## src/rtl/eq_band_sequencer.sv

```systemverilog
// Applies five band gains and a master volume to a stereo sample through one shared 17x13 multiplier.
// 12 clocks from the accepting edge to out_vld; a sample_vld arriving while busy is dropped and flags overrun.
module eq_band_sequencer #(
   parameter int GAIN_SHIFT = 11,
   parameter int VOL_SHIFT  = 12
) (
   input  logic             clk_i,
   input  logic             rst_n_i,
   input  logic             sample_vld_i,
   input  logic [4:0][15:0] lft_band_i,
   input  logic [4:0][15:0] rght_band_i,
   input  logic [4:0][11:0] pot_gain_i,
   input  logic [11:0]      pot_vol_i,
   output logic [15:0]      lft_out_o,
   output logic [15:0]      rght_out_o,
   output logic             out_vld_o,
   output logic             busy_o,
   output logic             overrun_o
);

   typedef enum logic [3:0] {
      IDLE = 4'd0,
      L0 = 4'd1, L1 = 4'd2, L2 = 4'd3, L3 = 4'd4, L4 = 4'd5, LV = 4'd6,
      R0 = 4'd7, R1 = 4'd8, R2 = 4'd9, R3 = 4'd10, R4 = 4'd11, RV = 4'd12
   } state_t;

   state_t              state_q;
   logic signed [31:0]  acc_q;
   logic [4:0][15:0]    lft_q;
   logic [4:0][15:0]    rght_q;
   logic [4:0][11:0]    gain_q;
   logic [11:0]         vol_q;
   logic [15:0]         hold_q;
   logic [15:0]         lft_out_q;
   logic [15:0]         rght_out_q;
   logic                out_vld_q;
   logic                busy_q;
   logic                overrun_q;

   logic [2:0]          k_d;
   logic                is_r_d;
   logic                is_vol_d;
   logic [15:0]         sat_d;
   logic signed [16:0]  op_a_d;
   logic signed [12:0]  op_b_d;
   logic signed [29:0]  prod_d;
   logic signed [31:0]  acc_d;
   logic [15:0]         y_d;

   always_comb begin
      k_d      = 3'd0;
      is_r_d   = 1'b0;
      is_vol_d = 1'b0;
      case (state_q)
         L1: k_d = 3'd1;
         L2: k_d = 3'd2;
         L3: k_d = 3'd3;
         L4: k_d = 3'd4;
         LV: is_vol_d = 1'b1;
         R0: is_r_d = 1'b1;
         R1: begin is_r_d = 1'b1; k_d = 3'd1; end
         R2: begin is_r_d = 1'b1; k_d = 3'd2; end
         R3: begin is_r_d = 1'b1; k_d = 3'd3; end
         R4: begin is_r_d = 1'b1; k_d = 3'd4; end
         RV: is_vol_d = 1'b1;
         default: k_d = 3'd0;
      endcase

      // acc >>> GAIN_SHIFT fits in 16 bits only when bits [31:26] all agree
      if (!acc_q[31] && (|acc_q[30:GAIN_SHIFT+15]))
         sat_d = 16'h7FFF;
      else if (acc_q[31] && !(&acc_q[30:GAIN_SHIFT+15]))
         sat_d = 16'h8000;
      else
         sat_d = acc_q[GAIN_SHIFT+15:GAIN_SHIFT];

      if (is_vol_d) begin
         op_a_d = {sat_d[15], sat_d};
         op_b_d = {1'b0, vol_q};
      end else if (is_r_d) begin
         op_a_d = {rght_q[k_d][15], rght_q[k_d]};
         op_b_d = {1'b0, gain_q[k_d]};
      end else begin
         op_a_d = {lft_q[k_d][15], lft_q[k_d]};
         op_b_d = {1'b0, gain_q[k_d]};
      end

      prod_d = op_a_d * op_b_d;
      acc_d  = acc_q + {{2{prod_d[29]}}, prod_d};
      y_d    = prod_d[VOL_SHIFT+15:VOL_SHIFT];
   end

   always_ff @(posedge clk_i) begin
      if (!rst_n_i) begin
         state_q    <= IDLE;
         acc_q      <= '0;
         lft_q      <= '0;
         rght_q     <= '0;
         gain_q     <= '0;
         vol_q      <= '0;
         hold_q     <= '0;
         lft_out_q  <= '0;
         rght_out_q <= '0;
         out_vld_q  <= 1'b0;
         busy_q     <= 1'b0;
         overrun_q  <= 1'b0;
      end else begin
         out_vld_q <= 1'b0;
         if (sample_vld_i && (state_q != IDLE))
            overrun_q <= 1'b1;
         case (state_q)
            IDLE: begin
               if (sample_vld_i) begin
                  lft_q   <= lft_band_i;
                  rght_q  <= rght_band_i;
                  gain_q  <= pot_gain_i;
                  vol_q   <= pot_vol_i;
                  acc_q   <= '0;
                  busy_q  <= 1'b1;
                  state_q <= L0;
               end
            end
            LV: begin
               hold_q  <= y_d;
               acc_q   <= '0;
               state_q <= R0;
            end
            RV: begin
               lft_out_q  <= hold_q;
               rght_out_q <= y_d;
               out_vld_q  <= 1'b1;
               busy_q     <= 1'b0;
               state_q    <= IDLE;
            end
            default: begin
               // band steps; encoding is sequential so L4->LV and R4->RV fall out of +1
               acc_q   <= acc_d;
               state_q <= state_t'(state_q + 4'd1);
            end
         endcase
      end
   end

   assign lft_out_o  = lft_out_q;
   assign rght_out_o = rght_out_q;
   assign out_vld_o  = out_vld_q;
   assign busy_o     = busy_q;
   assign overrun_o  = overrun_q;

endmodule

```

## config.mk

```make
export PLATFORM = ihp-sg13g2
export DESIGN_NAME = eq_band_sequencer
export DESIGN_NICKNAME = d
export VERILOG_FILES = /design/src/rtl/eq_band_sequencer.sv
export SDC_FILE = /design/constraint.sdc
export NUM_CORES = 1
export LEC_CHECK = 0
export BUFFER_PORTS_ARGS = -buffer_cell sg13g2_buf_4
export CAP_MARGIN = 0
export CORE_ASPECT_RATIO = 0.8
export CORE_MARGIN = 20
export CORE_UTILIZATION = 45
export DETAILED_ROUTE_END_ITERATION = 7
export GPL_ROUTABILITY_DRIVEN = 0
export GPL_TIMING_DRIVEN = 0
export PLACE_DENSITY = 0.69
export SLEW_MARGIN = 15
export SYNTH_ARGS = -nofsm -noshare
export SYNTH_HDL_FRONTEND = slang
export SYNTH_SLANG_ARGS = --single-unit
export TNS_END_PERCENT = 30
```

## constraint.sdc

```tcl
create_clock -name clk_i -period 12.6 [get_ports clk_i]
set_clock_uncertainty 0.05 [all_clocks]
set_input_delay 1.89 -clock clk_i [delete_from_list [all_inputs] [get_ports clk_i]]
set_output_delay 1.89 -clock clk_i [all_outputs]
set_load 0.03 [all_outputs]
```

## ihp-sg13g2_excerpts/config.mk

```make
# Excerpt of ihp-sg13g2/config.mk
# The design's config.mk overrides what is set with ?=.
export DONT_USE_CELLS += \
sg13g2_lgcp_1 \
sg13g2_sighold \
sg13g2_slgcp_1 \
sg13g2_dfrbp_2
export CORE_MARGIN ?= 17.5
export PLACE_DENSITY ?= 0.65
export MIN_ROUTING_LAYER    ?= Metal2
export MAX_ROUTING_LAYER    ?= Metal5
```

## ihp-sg13g2_excerpts/tech.lef

```lef
# Excerpt of ihp-sg13g2/lef/sg13g2_tech.lef
LAYER Metal2
  TYPE ROUTING ;
  DIRECTION VERTICAL ;
  PITCH 0.48 ;
  WIDTH 0.20 ;
END Metal2
LAYER Metal3
  TYPE ROUTING ;
  DIRECTION HORIZONTAL ;
  PITCH 0.42 ;
  WIDTH 0.20 ;
END Metal3
LAYER Metal4
  TYPE ROUTING ;
  DIRECTION VERTICAL ;
  PITCH 0.48 ;
  WIDTH 0.20 ;
END Metal4
LAYER Metal5
  TYPE ROUTING ;
  DIRECTION HORIZONTAL ;
  PITCH 0.42 ;
  WIDTH 0.20 ;
END Metal5
# Excerpt of ihp-sg13g2/lef/sg13g2_stdcell.lef
SITE CoreSite
  CLASS CORE ;
  SIZE 0.48 BY 3.78 ;
END CoreSite
```

## ihp-sg13g2_excerpts/setRC.tcl

```tcl
# Excerpt of ihp-sg13g2/setRC.tcl
# kohm/um and pF/um, for estimates until the routed wires are extracted.
set_layer_rc -layer Metal2 -resistance 2.53519E-03 -capacitance 1.69121E-04
set_layer_rc -layer Metal3 -resistance 1.54329E-03 -capacitance 1.82832E-04
set_layer_rc -layer Metal4 -resistance 6.31424E-04 -capacitance 1.66454E-04
set_layer_rc -layer Metal5 -resistance 6.84051E-04 -capacitance 8.57431E-05
set_wire_rc -signal -resistance 2.07259E-03 -capacitance 1.73072E-04
set_wire_rc -clock -resistance 2.48603E-03 -capacitance 1.44812E-04
```

## ihp-sg13g2_excerpts/cells.lib

```liberty
/* An excerpt, not the whole library; the values are those that the flow read. It holds, for a
   selection of cell families, the type with the most total area after synthesis of run 1. It also
   covers part of the worst setup path after synthesis of run 1. Some of that path's arcs have their
   delay table, in full. Of an arc's conditions, only those that set its delay on the path are kept.
   Other cells, attributes and tables are omitted. */
/* ihp-sg13g2/lib/sg13g2_stdcell_typ_1p20V_25C.lib */
library (sg13g2_stdcell_typ_1p20V_25C) {
  delay_model : table_lookup;
  capacitive_load_unit (1,pf);
  leakage_power_unit : "1pW";
  time_unit : "1ns";
  voltage_unit : "1V";
  nom_temperature : 25;
  nom_voltage : 1.2;
  operating_conditions (sg13g2_stdcell_typ_1p20V_25C) {
    process : 1;
    temperature : 25;
    voltage : 1.2;
  }
  lu_table_template (TIMING_DELAY_7x7ds1) {
    variable_1 : input_net_transition;
    variable_2 : total_output_net_capacitance;
  }
  cell (sg13g2_a21oi_1) {
    area : 9.072;
    pin (Y) {
      direction : "output";
      function : "!((A1*A2)+B1)";
      max_capacitance : 0.3;
      timing () {
        related_pin : "B1";
        timing_sense : negative_unate;
        timing_type : combinational;
        when : "(A1 * !A2)";
        cell_fall (TIMING_DELAY_7x7ds1) {
          index_1 ("0.0186, 0.0966, 0.174, 0.3294, 0.6408, 1.263, 2.5074");
          index_2 ("0.001, 0.0234, 0.039, 0.0648, 0.108, 0.18, 0.3");
          values ( \
            "0.0222611, 0.0743531, 0.10908, 0.166455, 0.262454, 0.422416, 0.68893", \
            "0.0440485, 0.120523, 0.158282, 0.216673, 0.31273, 0.47274, 0.739557", \
            "0.0556424, 0.155019, 0.199287, 0.263072, 0.361697, 0.521813, 0.78804", \
            "0.0705636, 0.206756, 0.263456, 0.340963, 0.451861, 0.618426, 0.885465", \
            "0.0902977, 0.282609, 0.35997, 0.462048, 0.600134, 0.793414, 1.07854", \
            "0.11463, 0.387467, 0.498386, 0.638619, 0.826027, 1.07259, 1.41312", \
            "0.142128, 0.521548, 0.682962, 0.887897, 1.14802, 1.48885, 1.93339" \
          );
        }
      }
    }
    pin (A1) {
      direction : "input";
      capacitance : 0.00301392;
    }
    pin (A2) {
      direction : "input";
      capacitance : 0.00304949;
    }
    pin (B1) {
      direction : "input";
      capacitance : 0.00287829;
    }
  }
  cell (sg13g2_and2_1) {
    area : 9.072;
    cell_leakage_power : 137.61;
    pin (X) {
      direction : "output";
      function : "(A*B)";
      max_capacitance : 0.3;
    }
    pin (A) {
      direction : "input";
      capacitance : 0.00254256;
    }
    pin (B) {
      direction : "input";
      capacitance : 0.00253612;
    }
  }
  cell (sg13g2_buf_2) {
    area : 9.072;
    pin (X) {
      direction : "output";
      function : "A";
      max_capacitance : 0.6;
      timing () {
        related_pin : "A";
        timing_sense : positive_unate;
        timing_type : combinational;
        cell_fall (TIMING_DELAY_7x7ds1) {
          index_1 ("0.0186, 0.0966, 0.174, 0.3294, 0.6408, 1.263, 2.5074");
          index_2 ("0.001, 0.0468, 0.078, 0.1296, 0.216, 0.36, 0.6");
          values ( \
            "0.0610477, 0.122568, 0.157706, 0.215185, 0.311077, 0.470558, 0.736255", \
            "0.0973287, 0.160149, 0.195372, 0.252816, 0.348678, 0.508213, 0.773823", \
            "0.121182, 0.185907, 0.221283, 0.278717, 0.374545, 0.533945, 0.799671", \
            "0.154834, 0.224317, 0.259635, 0.317004, 0.4127, 0.572011, 0.837483", \
            "0.200369, 0.278554, 0.314848, 0.371552, 0.466412, 0.625818, 0.890958", \
            "0.25536, 0.348347, 0.386094, 0.442896, 0.537948, 0.696205, 0.961124", \
            "0.323575, 0.436744, 0.478766, 0.539276, 0.635419, 0.794093, 1.05872" \
          );
        }
      }
    }
    pin (A) {
      direction : "input";
      capacitance : 0.00261926;
    }
  }
  cell (sg13g2_dfrbpq_1) {
    area : 48.9888;
    cell_leakage_power : 510.516;
    pin (Q) {
      direction : "output";
      function : "IQ";
      max_capacitance : 0.3;
    }
    pin (CLK) {
      direction : "input";
      capacitance : 0.00276968;
    }
    pin (D) {
      direction : "input";
      capacitance : 0.00141962;
    }
    pin (RESET_B) {
      direction : "input";
      capacitance : 0.00508666;
    }
    ff (IQ,IQN) {
      clear : "RESET_B'";
      clocked_on : "CLK";
      next_state : "D";
    }
  }
  cell (sg13g2_mux2_1) {
    area : 18.144;
    cell_leakage_power : 246.339;
    pin (X) {
      direction : "output";
      function : "(!S*A0)+(S*A1)";
      max_capacitance : 0.3;
    }
    pin (A0) {
      direction : "input";
      capacitance : 0.00278055;
    }
    pin (A1) {
      direction : "input";
      capacitance : 0.00288461;
    }
    pin (S) {
      direction : "input";
      capacitance : 0.00505031;
    }
  }
  cell (sg13g2_o21ai_1) {
    area : 9.072;
    cell_leakage_power : 126.64;
    pin (Y) {
      direction : "output";
      function : "!((A1+A2)*B1)";
      max_capacitance : 0.3;
    }
    pin (A1) {
      direction : "input";
      capacitance : 0.00337155;
    }
    pin (A2) {
      direction : "input";
      capacitance : 0.0033406;
    }
    pin (B1) {
      direction : "input";
      capacitance : 0.00320963;
    }
  }
  cell (sg13g2_xnor2_1) {
    area : 14.5152;
    cell_leakage_power : 194.767;
    pin (Y) {
      direction : "output";
      function : "!(A^B)";
      max_capacitance : 0.3;
    }
    pin (A) {
      direction : "input";
      capacitance : 0.00562179;
    }
    pin (B) {
      direction : "input";
      capacitance : 0.00508831;
    }
  }
}
```

# Word-level counts from Yosys, hierarchy flattened
# Index checks and enable logic that the tools add are counted.
# word_totals
reg_bits,319
elab_cells,81
# classes
addsub,2
n_mul,1
order_cmp,1
eq_ne,12
n_mux,21
bitwise,1
n_reduce_logical,19
# op_table
operator,count
16-bit binary-select mux with 3-bit select,2
32-bit one-hot mux with 3 select lines,1
16-bit two-way mux,4
12-bit binary-select mux with 3-bit select,1
17-bit two-way mux,2
32-bit adder,1
32-bit two-way mux,1
17-bit by 13-bit multiplier with 30-bit output,1
12-bit two-way mux,2
"4-bit == test, second input constant",5
"4-bit by 3-bit == test with 1-bit output, second input constant",4
3-bit one-hot mux with 4 select lines,1
4-bit one-hot mux with 3 select lines,1
2-bit OR reduction,5
5-bit OR reduction,2
"4-bit by 2-bit == test with 1-bit output, second input constant",2
2-bit AND reduction,3
5-bit AND reduction,1
"4-bit by 1-bit adder with 4-bit output, second input constant",1
4-bit logical NOT,1
"3-bit by 4-bit less-than comparator with 1-bit output, second input constant",1
1-bit two-way mux,4
4-bit two-way mux,1
4-bit nonzero test,1
6 further kinds,9

# Longest topological paths before layout
# Gate-level depths: netlist of run 1.
# depth
word_depth,10
depth_mapped,56
mapped_depth_nobuf,39

# Worst setup path after synthesis of run 1
# Ideal clock, no wire load.
# synth_path
path_type,register to register
startpoint,reg state_q[1]
endpoint,reg acc_q[30]
arrival_ns,5.715
required_ns,12.416
path_slack_ns,6.701
path_stages_with_launch,53
path_cell_list,dfrbpq_1 > buf_8 > xor2_1 > buf_8 > mux2_1 > o21ai_1 > a21o_1 > buf_4 > a22oi_1 > buf_2 > or2_1 > buf_4 > a221oi_1 > xnor2_1 > nand3_1 > buf_4 > a21oi_1 > o21ai_1 > [... 17 more ...] > o21ai_1 > a21o_1 > a21o_1 > a21oi_1 > a21oi_1 > or3_1 > buf_1 > a21oi_1 > a21oi_1 > o21ai_1 > buf_2 > o21ai_1 > buf_1 > a21o_1 > a21oi_1 > a22oi_1 > o21ai_1 > a221oi_1
# synth_via
elab_chain_cells,10
# synth_rtl
item,line_no,rtl
"start, declared",27,state_t state_q;
"start signal, assigned",138,state_q <= state_t'(state_q + 4'd1);
4-bit == test (tied with other cells),54,case (state_q)
2-bit OR reduction (no source line),n/a,
3-bit one-hot mux with 4 select lines,54,
"16-bit binary-select mux with 3-bit select, on equally long branches","84, 81",
"16-bit two-way mux, on equally long branches","84, 81",
17-bit two-way mux,80,end else if (is_r_d) begin
17-bit two-way mux,77,if (is_vol_d) begin
17-bit by 13-bit multiplier with 30-bit output,88,prod_d = op_a_d * op_b_d;
32-bit adder,89,"acc_d = acc_q + {{2{prod_d[29]}}, prod_d};"
32-bit one-hot mux with 3 select lines,111,case (state_q)
"end signal, assigned",96,acc_q <= '0;
"end signal, assigned",118,acc_q <= '0;
"end signal, assigned",125,acc_q <= '0;
"end, declared",28,logic signed [31:0] acc_q;
# Parallel ways exist; a longest one is shown, timed or not. The select of a mux whose other input is x is not followed.
# A chain may end at the register's enable or synchronous reset.

# Worst setup path after layout of run 1
# layout_path
startpoint,reg state_q[0]
endpoint,reg acc_q[30]
# Same word-level chain as after synthesis.

# The excerpt's cells in the synthesized netlist of run 1
# synth_cell_usage
lib_cell,count,total_area_um2
dfrbpq_1,319,15627.4
mux2_1,274,4971.5
xnor2_1,240,3483.6
and2_1,320,2903.0
o21ai_1,318,2884.9
a21oi_1,285,2585.5
buf_2,87,789.3
other types (38),2183,21987.2
total,4026,55232.5

# Cell delays on the worst setup path before layout of run 1
# Ideal clock, no wire load.
# synth_path_start
path_type,register to register
launch_clk_at_ns,0.0000
# synth_arcs
lib_cell,arc,edge_in_out,input_transition_ns,fanout,load_cap_pF,cell_delay_ns,t_out_ns
dfrbpq_1,CLK -> Q,rise -> rise,0.0000,1,0.0087,0.1698,0.1698
buf_8,A -> X,rise -> rise,0.0467,9,0.0448,0.0868,0.2565
xor2_1,B -> X,rise -> rise,0.0367,1,0.0087,0.1265,0.3830
buf_8,A -> X,rise -> rise,0.1002,10,0.0360,0.1088,0.4918
mux2_1,S -> X,rise -> fall,0.0348,1,0.0032,0.1519,0.6437
o21ai_1,A2 -> Y,fall -> rise,0.0358,2,0.0059,0.0997,0.7434
a21o_1,A1 -> X,rise -> rise,0.0962,1,0.0039,0.1255,0.8689
buf_4,A -> X,rise -> rise,0.0338,9,0.0269,0.1002,0.9691
a22oi_1,A1 -> Y,rise -> fall,0.0442,1,0.0026,0.0618,1.0309
buf_2,A -> X,fall -> fall,0.0637,10,0.0300,0.1215,1.1524
or2_1,B -> X,fall -> fall,0.0585,1,0.0036,0.1098,1.2622
buf_4,A -> X,fall -> fall,0.0303,4,0.0109,0.0749,1.3370
[... 29 more ...],n/a,n/a,n/a,n/a,n/a,n/a,n/a
buf_1,A -> X,fall -> fall,0.0322,3,0.0087,0.0775,4.8211
a21oi_1,A2 -> Y,fall -> rise,0.0372,1,0.0030,0.0732,4.8943
a21oi_1,B1 -> Y,rise -> fall,0.0531,1,0.0032,0.0379,4.9323
o21ai_1,A2 -> Y,fall -> rise,0.0411,1,0.0027,0.0788,5.0111
buf_2,A -> X,rise -> rise,0.0665,4,0.0149,0.1006,5.1117
o21ai_1,A2 -> Y,rise -> fall,0.0437,1,0.0022,0.0522,5.1639
buf_1,A -> X,fall -> fall,0.0354,4,0.0115,0.0858,5.2498
a21o_1,A1 -> X,fall -> fall,0.0455,1,0.0030,0.1080,5.3578
a21oi_1,A2 -> Y,fall -> rise,0.0278,3,0.0087,0.1036,5.4615
a22oi_1,A2 -> Y,rise -> fall,0.1045,1,0.0032,0.0906,5.5521
o21ai_1,A2 -> Y,fall -> rise,0.0539,1,0.0029,0.0857,5.6378
a221oi_1,A1 -> Y,rise -> fall,0.0709,1,0.0014,0.0775,5.7153
# synth_path_end
arrival_ns,5.7153
required_ns,12.4161
path_slack_ns,6.7007

==> flow_summary_export.csv, run 1 <==
group,metric,value,unit
global_routing,use_metal2,27.34,%
route,route.metal4.wl,9.663,mm
clock_network,postCtsSetupRepairBufs,0,
critical_path,worst_ep_required_time,12.70,ns
clock_network,cts_hold_buf,0,
floorplanning,ios,270,
worst_hold_path,min_path_type,"flop to flop",
route,first_iter_violations,2246,
clock_network,clk_path_buf_depth,3,
floorplanning,tapCellCount,0,
finish,seqCellArea,15630,µm²
logic_synthesis,synth_area,55240,µm²
global_routing,grt_first_pass_wirelength,239.5,mm
clock_network,cts_resized,0,
timing,slew_violations,0,
critical_path,critPathKind,"flop to flop",
timing,slew_headroom,74.99,%
placed_design,port_buffers,269,
floorplanning,die_y,353.4,µm
critical_path,crit_top_cell,"buf_1",
timing,setup_viol,0,
timing,drv_fanout,0,
route,vias,31040,
timing,max_freq,0.09372,GHz
power_and_ir_drop,finalPower,3745,µW
finish,layout-drive-gt1-share,12.04,%
global_routing,top_usage_layer,"Metal2",
power_and_ir_drop,peakVddDrop,0.001547,V
run,cap_violations,0,
clock_network,cts_root_buffer,"buf_16",
floorplanning,die_area,152500,µm²
global_routing,use_metal4,0.5200,%
floorplanning,start_util,45.55,%
timing,worst_pin_slew,0.6271,ns
timing,fin_setup_tns,0,ns
critical_path,crit_slowest_cell,"a221oi_1",
route,drtPass1Iterations,5,
finish,fin_nets,5105,
clock_network,cts_made_buffers,49,
critical_path,end_kind,"flop",
critical_path,crit_path_start_kind,"flop",
logic_synthesis,avgSynthCellArea,13.72,µm²
route,drc,0,
finish,antenna_cells,0,
critical_path,arrival,10.77,ns
critical_path,path_max_fanout,8,
route,metal3WireLength,85.03,mm
timing,hold_viol_final,0,
global_routing,track_usage,13.89,%
clock_network,cts-htree-levels,3,
finish,layout_commonest_cell,"buf_1",
clock_network,cts_tree,"built",
clock_network,clkTransAtPathRegs,0.03,ns
logic_synthesis,synth.distinct_cells,45,
logic_synthesis,yosysWarnings,1,
power_and_ir_drop,power.density,57.46,nW/µm²
power_and_ir_drop,total_leakage_power,3.879,µW
critical_path,slowest_delay,0.54,ns
logic_synthesis,synth-seq-area-share,28.29,%
route,antenna_left,0,
outcome,outcome,"finished clean",
global_routing,overflow,0,
finish,area_growth,17.99,%
timing,fin_crit,10.67,ns
route,routed_wl,168.8,mm
finish,stdcell_area,65170,µm²
route,wl_metal2,68.57,mm
placed_design,dpl.hpwl,144.1,mm
route,vias_per_cell,6.375,
finish,mostFrequentLayoutCells,"buf_1 (485), nand2_1 (388), buf_4 (325), and2_1 (320)",
logic_synthesis,syn_inst,4026,
placed_design,dpl_cell_area,62940,µm²
logic_synthesis,synth_flop_cell,"dfrbpq_1",
global_routing,grt_pass1_vias,30590,
finish,fillers,7001,
global_routing,antenna_found_initial,0,
global_routing,use_metal3,26.07,%
logic_synthesis,yosys_register_bits,319,
floorplanning,die_x,431.7,µm
clock_network,insertion_delay,0.28,ns
route,wl_per_cell,34.67,µm
clock_network,clock-sinks,319,
timing,rsz0062_at_grt,"no",
timing,finalCritPeriodShare,84.68,%
global_routing,grt_start_max_net_pins,9,
finish,multi_input_area,33610,µm²
floorplanning,fp.coreArea,121300,µm²
floorplanning,rows,82,
## where the power goes
part           internal (µW)  switching, µW
Clock                    566            316
Sequential              1470           35.4
Combinational            571            782
## sequential cells by signal, indices dropped and copies added (netlist names)
| signal | cells |
|---|---|
| lft_q | 80 |
| rght_q | 80 |
| gain_q | 60 |
| acc_q | 32 |
| hold_q | 16 |
| lft_out_o | 16 |
| rght_out_o | 16 |
| vol_q | 12 |
| state_q | 4 |
| busy_o | 1 |
| out_vld_o | 1 |
| overrun_o | 1 |
## path summary, 6_finish.rpt
path                           start                   endpoint  slack, ns  cells after the start
max reg2reg  state_q[0]$_SDFFE_PN0P_     acc_q[30]$_SDFFE_PN0P_       1.93                     58
min reg2reg   hold_q[3]$_SDFFE_PN0P_  lft_out_o[3]$_SDFFE_PN0P_       0.25                      2
max          state_q[0]$_SDFFE_PN0P_     acc_q[30]$_SDFFE_PN0P_       1.93                     58
min           hold_q[3]$_SDFFE_PN0P_  lft_out_o[3]$_SDFFE_PN0P_       0.25                      2
## routing by layer
layer,share of wire (%),up-vias
Metal3,50,1370
Metal2,41,14230
Metal5,3.3,-
Metal4,5.7,179
Metal1,-,15260
## cell usage after synthesis (40+ instances only)
master | n | share of area (%)
nor2_1 | 257 | 3.4
inv_1 | 83 | 0.82
a22oi_1 | 87 | 1.7
buf_8 | 61 | 2.6
dfrbpq_1 | 319 | 28
and2_1 | 320 | 5.3
nand3_1 | 137 | 2.3
a221oi_1 | 118 | 3.1
xor2_1 | 128 | 3.4
and3_1 | 40 | 0.92
nor3_1 | 74 | 1.2
a21o_1 | 110 | 2.5
buf_2 | 87 | 1.4
nor2b_1 | 61 | 1.0
or2_1 | 43 | 0.71
o21ai_1 | 318 | 5.2
xnor2_1 | 240 | 6.3
buf_1 | 279 | 3.7
buf_4 | 56 | 1.5
nand2_1 | 388 | 5.1
a21oi_1 | 285 | 4.7
mux2_1 | 274 | 9.0
nand2b_1 | 83 | 1.4
## final cells by class
| cell class | count | area share [%] |
|---|---|---|
| buffer | 492 | 8.399 |
| clock buffer | 49 | 3.410 |
| clock inverter | 1 | 0.008352 |
| inverter | 90 | 0.7879 |
| multi-input combinational | 3124 | 51.58 |
| sequential | 319 | 23.98 |
| tie | 319 | 3.552 |
| timing repair buffer | 475 | 8.285 |
## critical path: cells and delay by family, from the launching register on
family,cells,cell delay [ns]
buffers and inverters,21,3.98
AO/OA/AOI/OAI,19,2.62
XOR/XNOR,8,1.89
AND/OR/NAND/NOR,10,1.75
flip-flops,1,0.22
## metrics by stage
step           hold WS [ns]  instances  setup slack, ns  util, %
2_1_floorplan        0.2212       4344            6.701        -
3_3_place_gp         0.2323       4613            5.001    50.68
3_5_place_dp         0.2363       4819            2.452    51.91
4_1_cts              0.2412       4869            2.398    53.75
5_1_grt              0.2541       4869            1.654    53.75
6_report             0.2470       4869            1.930    53.75
## cell families after synthesis
logic type | after synthesis | synth area share (%)
buffers and inverters | 582 | 10.84
other | 1 | 0.01314
AND/OR/NAND/NOR | 1547 | 24.44
XOR/XNOR | 368 | 9.671
AO/OA/AOI/OAI | 933 | 17.64
multiplexers | 276 | 9.106
flip-flops | 319 | 28.29
Note: power is estimated with default switching activity, not from simulation.
==> inputs of run 2 (changes only) <==
PLACE_DENSITY = 0.71   (was 0.69)
clock period = 8.7 ns   (was 12.6 ns; I/O delays follow)
==> flow_summary_export.csv, run 2 (synthesis gave the netlist of run 1 again) <==
group,metric,value,unit
outcome,outcome,"finished clean",
timing,slew_headroom,75.99,%
critical_path,r2r-end,"acc_q[30]$_SDFFE_PN0P_",
worst_hold_path,min_path_type,"flop to flop",
floorplanning,ios,270,
finish,fin_cells,4915,
route,drc,0,
finish,area_growth,19.04,%
floorplanning,die_y,353.4,µm
power_and_ir_drop,peakVddDrop,0.002566,V
timing,slew_violations,0,
floorplanning,die_area,152500,µm²
power_and_ir_drop,power.density,83.73,nW/µm²
global_routing,grt_start_max_net_pins,9,
placed_design,dpl_cell_area,62940,µm²
route,wl_metal2,70.86,mm
clock_network,clkTransAtPathRegs,0.03,ns
clock_network,insertion_delay,0.28,ns
global_routing,grt_pass1_vias,30860,
clock_network,clk_path_buf_depth,3,
timing,fin_crit,8.357,ns
critical_path,reg2reg_slack,0.34,ns
floorplanning,rows,82,
finish,mostFrequentLayoutCells,"buf_1 (489), nand2_1 (388), buf_4 (333), and2_1 (320)",
finish,reg.largest.list,"lft_q x80, rght_q x80, gain_q x60",
global_routing,overflow,0,
finish,layout_commonest_cell,"buf_1",
placed_design,placed_cells,4819,
timing,drv_fanout,0,
critical_path,critPathKind,"flop to flop",
critical_path,crit_slowest_cell,"xnor2_1",
timing,fin_setup_tns,0,ns
global_routing,antenna_found_initial,0,
finish,fillers,6930,
critical_path,crit_top_cell,"buf_8",
route,vias_per_cell,6.374,
route,first_iter_violations,2509,
critical_path,worst_r2r_path_depth,64,
finish,stdcell_area,65750,µm²
critical_path,path_max_fanout,8,
critical_path,arrival,8.46,ns
timing,finalCritPeriodShare,96.06,%
critical_path,path_delay_family,"buffers and inverters",
clock_network,cts_made_buffers,49,
worst_hold_path,whs_endpoint,"lft_out_o[13]$_SDFFE_PN0P_",
power_and_ir_drop,total_leakage_power,3.863,µW
clock_network,cts_root_buffer,"buf_16",
timing,setup_viol,0,
route,routed_wl,171.1,mm
route,antenna_left,0,
critical_path,path_buf_inv,27,
worst_hold_path,hold_depth,2,
critical_path,worst_ep_required_time,8.80,ns
finish,fin_nets,5151,
timing,hold_viol_final,0,
route,drtPass1Iterations,5,
placed_design,port_buffers,269,
clock_network,cts-htree-levels,3,
run,cap_violations,0,
global_routing,grt_first_pass_wirelength,243.2,mm
critical_path,slowest_delay,0.25,ns
floorplanning,start_util,45.55,%
clock_network,cts_tree,"built",
finish,layout-drive-gt1-share,12.82,%
floorplanning,die_x,431.7,µm
global_routing,track_usage,14.07,%
worst_hold_path,hp-start,"hold_q[13]$_SDFFE_PN0P_",
floorplanning,fp.coreArea,121300,µm²
critical_path,reg2reg_from,"state_q[0]$_SDFFE_PN0P_",
timing,max_freq,0.1197,GHz
placed_design,dpl.hpwl,145.9,mm
finish,antenna_cells,0,
route,wl_per_cell,34.81,µm
route,route.metal4.wl,10.75,mm
timing,worst_pin_slew,0.6020,ns
clock_network,clock-sinks,319,
critical_path,end_kind,"flop",
route,metal3WireLength,84.76,mm
route,vias,31330,
floorplanning,tapCellCount,0,
critical_path,crit_path_start_kind,"flop",
==> run 2: changes by cell type in the layout (fill, tap and decap cells not counted) <==
cell,change
a21oi_1,-2
a21oi_2,+2
buf_1,+4
buf_2,+26
buf_4,+8
buf_8,+8
==> run 2: worst min-delay path: cells and delay by family (launching register included) <==
family | cells | cell delay (ns)
simple gates | 1 | 0.03
compound gates | 1 | 0.05
flops | 1 | 0.17
==> run 2: through the flow <==
step                hold slack, ns  utilization [%]  setup slack, ns  power [µW]
finish                      0.2385            54.23           0.3426        5505
global route                0.2517            54.23        -0.008523        5700
CTS                         0.2394            54.00          0.05077        5434
detailed placement          0.2330            51.91           -1.322        4126
global placement            0.2283            50.68            1.257        4030
floorplan                   0.2212                -            2.801        3532
==> run 2: metal layers <==
| layer | vias to the layer above | share of wire, % | GRT usage, % |
|---|---|---|---|
| Metal3 | 1493 | 50 | 26.09 |
| Metal4 | 197 | 6.3 | 1.062 |
| Metal1 | 15370 | - | - |
| Metal5 | - | 2.8 | 1.142 |
| Metal2 | 14270 | 41 | 28.00 |
==> run 2: layout make-up <==
class	count	area, µm²	share of cell area [%]
multi-input combinational	3124	33620	51.14
sequential	319	15630	23.77
timing repair buffer	521	5953	9.054
buffer	492	5490	8.350
tie	319	2315	3.521
clock buffer	49	2223	3.380
inverter	90	513.5	0.7809
clock inverter	1	5.443	0.008278
==> run 2: timing repair <==
action | 4_1_cts | 5_1_grt
setup buffers | 20 | 26
cloned | 0 | 0
hold endpoints to repair | 0 | 0
gates resized for setup | 8 | 26
pin swaps | 11 | 18
hold buffers | 0 | 0
endpoints found under the setup margin | 19 | 6
==> run 2: how the worst max path moves through the flow <==
stage / from / to / depth (start not counted) / slack (ns)
after floorplan: state_q[1]$_SDFFE_PN0P_ / acc_q[30]$_SDFFE_PN0P_ / 52 / 2.80
after global placement: state_q[0]$_SDFFE_PN0P_ / acc_q[30]$_SDFFE_PN0P_ / 50 / 1.26
after detailed placement: state_q[0]$_SDFFE_PN0P_ / acc_q[30]$_SDFFE_PN0P_ / 60 / -1.32
after CTS: state_q[0]$_SDFFE_PN0P_ / acc_q[30]$_SDFFE_PN0P_ / 64 / 0.05
after global routing: state_q[0]$_SDFFE_PN0P_ / acc_q[30]$_SDFFE_PN0P_ / 61 / -0.009
final: state_q[0]$_SDFFE_PN0P_ / acc_q[30]$_SDFFE_PN0P_ / 64 / 0.34
==> run 2: report_power, final <==
group	internal [µW]	switching, µW
logic	881	1160
clock network	820	457
registers	2130	53.4
total	3830	1670
==> inputs of run 3 (changes only) <==
BUFFER_PORTS_ARGS = -buffer_cell sg13g2_buf_2   (was -buffer_cell sg13g2_buf_4)
SLEW_MARGIN = 20   (was 15)
==> flow_summary_export.csv, run 3 (synthesis gave the netlist of run 1 again) <==
group,metric,value,unit
outcome,outcome,"finished clean",
route,antenna_left,0,
global_routing,track_usage,13.99,%
finish,layout-drive-gt1-share,12.98,%
route,vias_per_cell,6.385,
timing,hold_ws,0.2401,ns
floorplanning,start_util,45.55,%
critical_path,crit_top_cell,"buf_8",
timing,slew_headroom,76.06,%
critical_path,reg2reg_slack,0.23,ns
timing,slew_violations,0,
finish,mostFrequentLayoutCells,"buf_1 (491), nand2_1 (388), buf_2 (386), and2_1 (320)",
route,routed_wl,170.4,mm
power_and_ir_drop,power.density,85.57,nW/µm²
critical_path,reg2reg_from,"state_q[0]$_SDFFE_PN0P_",
clock_network,cts-htree-levels,3,
power_and_ir_drop,peakVddDrop,0.002124,V
finish,fin_nets,5158,
global_routing,grt_start_max_net_pins,9,
timing,hold_viol_final,0,
worst_hold_path,whs_endpoint,"lft_out_o[7]$_SDFFE_PN0P_",
critical_path,critPathKind,"flop to flop",
critical_path,r2r-end,"acc_q[29]$_SDFFE_PN0P_",
critical_path,slowest_delay,0.24,ns
timing,max_freq,0.1181,GHz
floorplanning,die_x,431.7,µm
floorplanning,fp.coreArea,121300,µm²
timing,drv_fanout,0,
global_routing,antenna_found_initial,0,
clock_network,insertion_delay,0.29,ns
clock_network,clock-sinks,319,
timing,fin_setup_tns,0,ns
placed_design,port_buffers,269,
timing,fin_crit,8.466,ns
clock_network,cts_made_buffers,49,
power_and_ir_drop,total_leakage_power,3.903,µW
critical_path,arrival,8.58,ns
timing,worst_pin_slew,0.6002,ns
floorplanning,ios,270,
clock_network,cts_tree,"built",
global_routing,grt_pass1_vias,30830,
clock_network,clk_path_buf_depth,3,
finish,reg.largest.list,"lft_q x80, rght_q x80, gain_q x60",
run,cap_violations,0,
critical_path,crit_path_start_kind,"flop",
critical_path,worst_r2r_path_depth,61,
route,first_iter_violations,2318,
finish,fillers,7069,
critical_path,path_max_fanout,8,
clock_network,cts_hold_buf,0,
route,drtPass1Iterations,5,
worst_hold_path,hold_depth,2,
floorplanning,rows,82,
global_routing,overflow,0,
clock_network,clkTransAtPathRegs,0.03,ns
floorplanning,die_y,353.4,µm
global_routing,grt_first_pass_wirelength,241.9,mm
critical_path,crit_slowest_cell,"or4_1",
route,wl_metal2,69.48,mm
route,wl_per_cell,34.63,µm
route,route.metal4.wl,11.76,mm
placed_design,dpl.hpwl,144.6,mm
route,vias,31430,
critical_path,end_kind,"flop",
clock_network,cts_root_buffer,"buf_16",
worst_hold_path,hp-start,"hold_q[7]$_SDFFE_PN0P_",
power_and_ir_drop,finalPower,5511,µW
worst_hold_path,min_path_type,"flop to flop",
floorplanning,die_area,152500,µm²
finish,area_growth,16.59,%
route,metal3WireLength,83.68,mm
finish,antenna_cells,0,
timing,finalCritPeriodShare,97.31,%
floorplanning,tapCellCount,0,
route,drc,0,
critical_path,worst_ep_required_time,8.81,ns
timing,setup_viol,0,
finish,layout_commonest_cell,"buf_1",
## run 3: cell types whose count changed in the layout (fill, tap and decap cells not counted), sizes merged
cell	delta
buf	+7
## run 3: layer usage
metal	part of all wire, %	track usage, %	vias to the layer above
Metal5	3.2	1.432	-
Metal4	6.9	1.137	233
Metal2	41	27.75	14210
Metal3	49	25.66	1614
Metal1	-	-	15370
## run 3: through the flow
step / area [µm²] / utilization, % / setup WS, ns / instances
finish: 64400 / 53.11 / 0.2343 / 4922
global route: 64400 / 53.11 / -0.006385 / 4922
CTS: 64080 / 52.84 / 0.03705 / 4898
detailed placement: 61480 / 50.70 / -1.237 / 4819
global placement: 59980 / 49.47 / 1.296 / 4613
floorplan: 57540 / - / 2.801 / 4344
## run 3: what timing repair did
action	4_1_cts	5_1_grt
endpoints found under the setup margin	18	6
pin swaps	14	24
setup buffers	29	24
resized for setup	6	30
## run 3: how the worst max path moves through the flow
stage                     slack [ns]  cells past startpoint                     from                     end
final                           0.23                     61  state_q[0]$_SDFFE_PN0P_  acc_q[29]$_SDFFE_PN0P_
after global routing          -0.006                     58  state_q[2]$_SDFFE_PN0P_  acc_q[30]$_SDFFE_PN0P_
after detailed placement       -1.24                     57  state_q[0]$_SDFFE_PN0P_  acc_q[29]$_SDFFE_PN0P_
after CTS                       0.04                     58  state_q[0]$_SDFFE_PN0P_  acc_q[29]$_SDFFE_PN0P_
after floorplan                 2.80                     52  state_q[1]$_SDFFE_PN0P_  acc_q[30]$_SDFFE_PN0P_
after global placement          1.30                     50  state_q[0]$_SDFFE_PN0P_  acc_q[30]$_SDFFE_PN0P_
## run 3: area by class of cell
| cell class | instances | area (µm²) | share of cell area (%) |
|---|---|---|---|
| tie | 319 | 2315 | 3.595 |
| sequential | 319 | 15630 | 24.27 |
| clock inverter | 1 | 5.443 | 0.008452 |
| buffer | 492 | 5494 | 8.531 |
| clock buffer | 49 | 2223 | 3.451 |
| timing repair buffer | 528 | 4578 | 7.108 |
| multi-input combinational | 3124 | 33640 | 52.24 |
| inverter | 90 | 513.5 | 0.7973 |
## run 3: power by group
| part | switching [µW] | internal [µW] |
|---|---|---|
| clock network | 464 | 820 |
| registers | 53.3 | 2130 |
| logic | 1170 | 873 |
| total | 1680 | 3820 |
## run 3: worst max-delay path: cells and delay by family (launching register included)
| family | cells | cell delay, ns |
|---|---|---|
| buffers and inverters | 25 | 3.39 |
| xor gates and xnor gates | 6 | 0.98 |
| and+or+nand+nor | 10 | 1.17 |
| AOI/OAI and AO/OA | 20 | 2.53 |
| DFF | 1 | 0.21 |
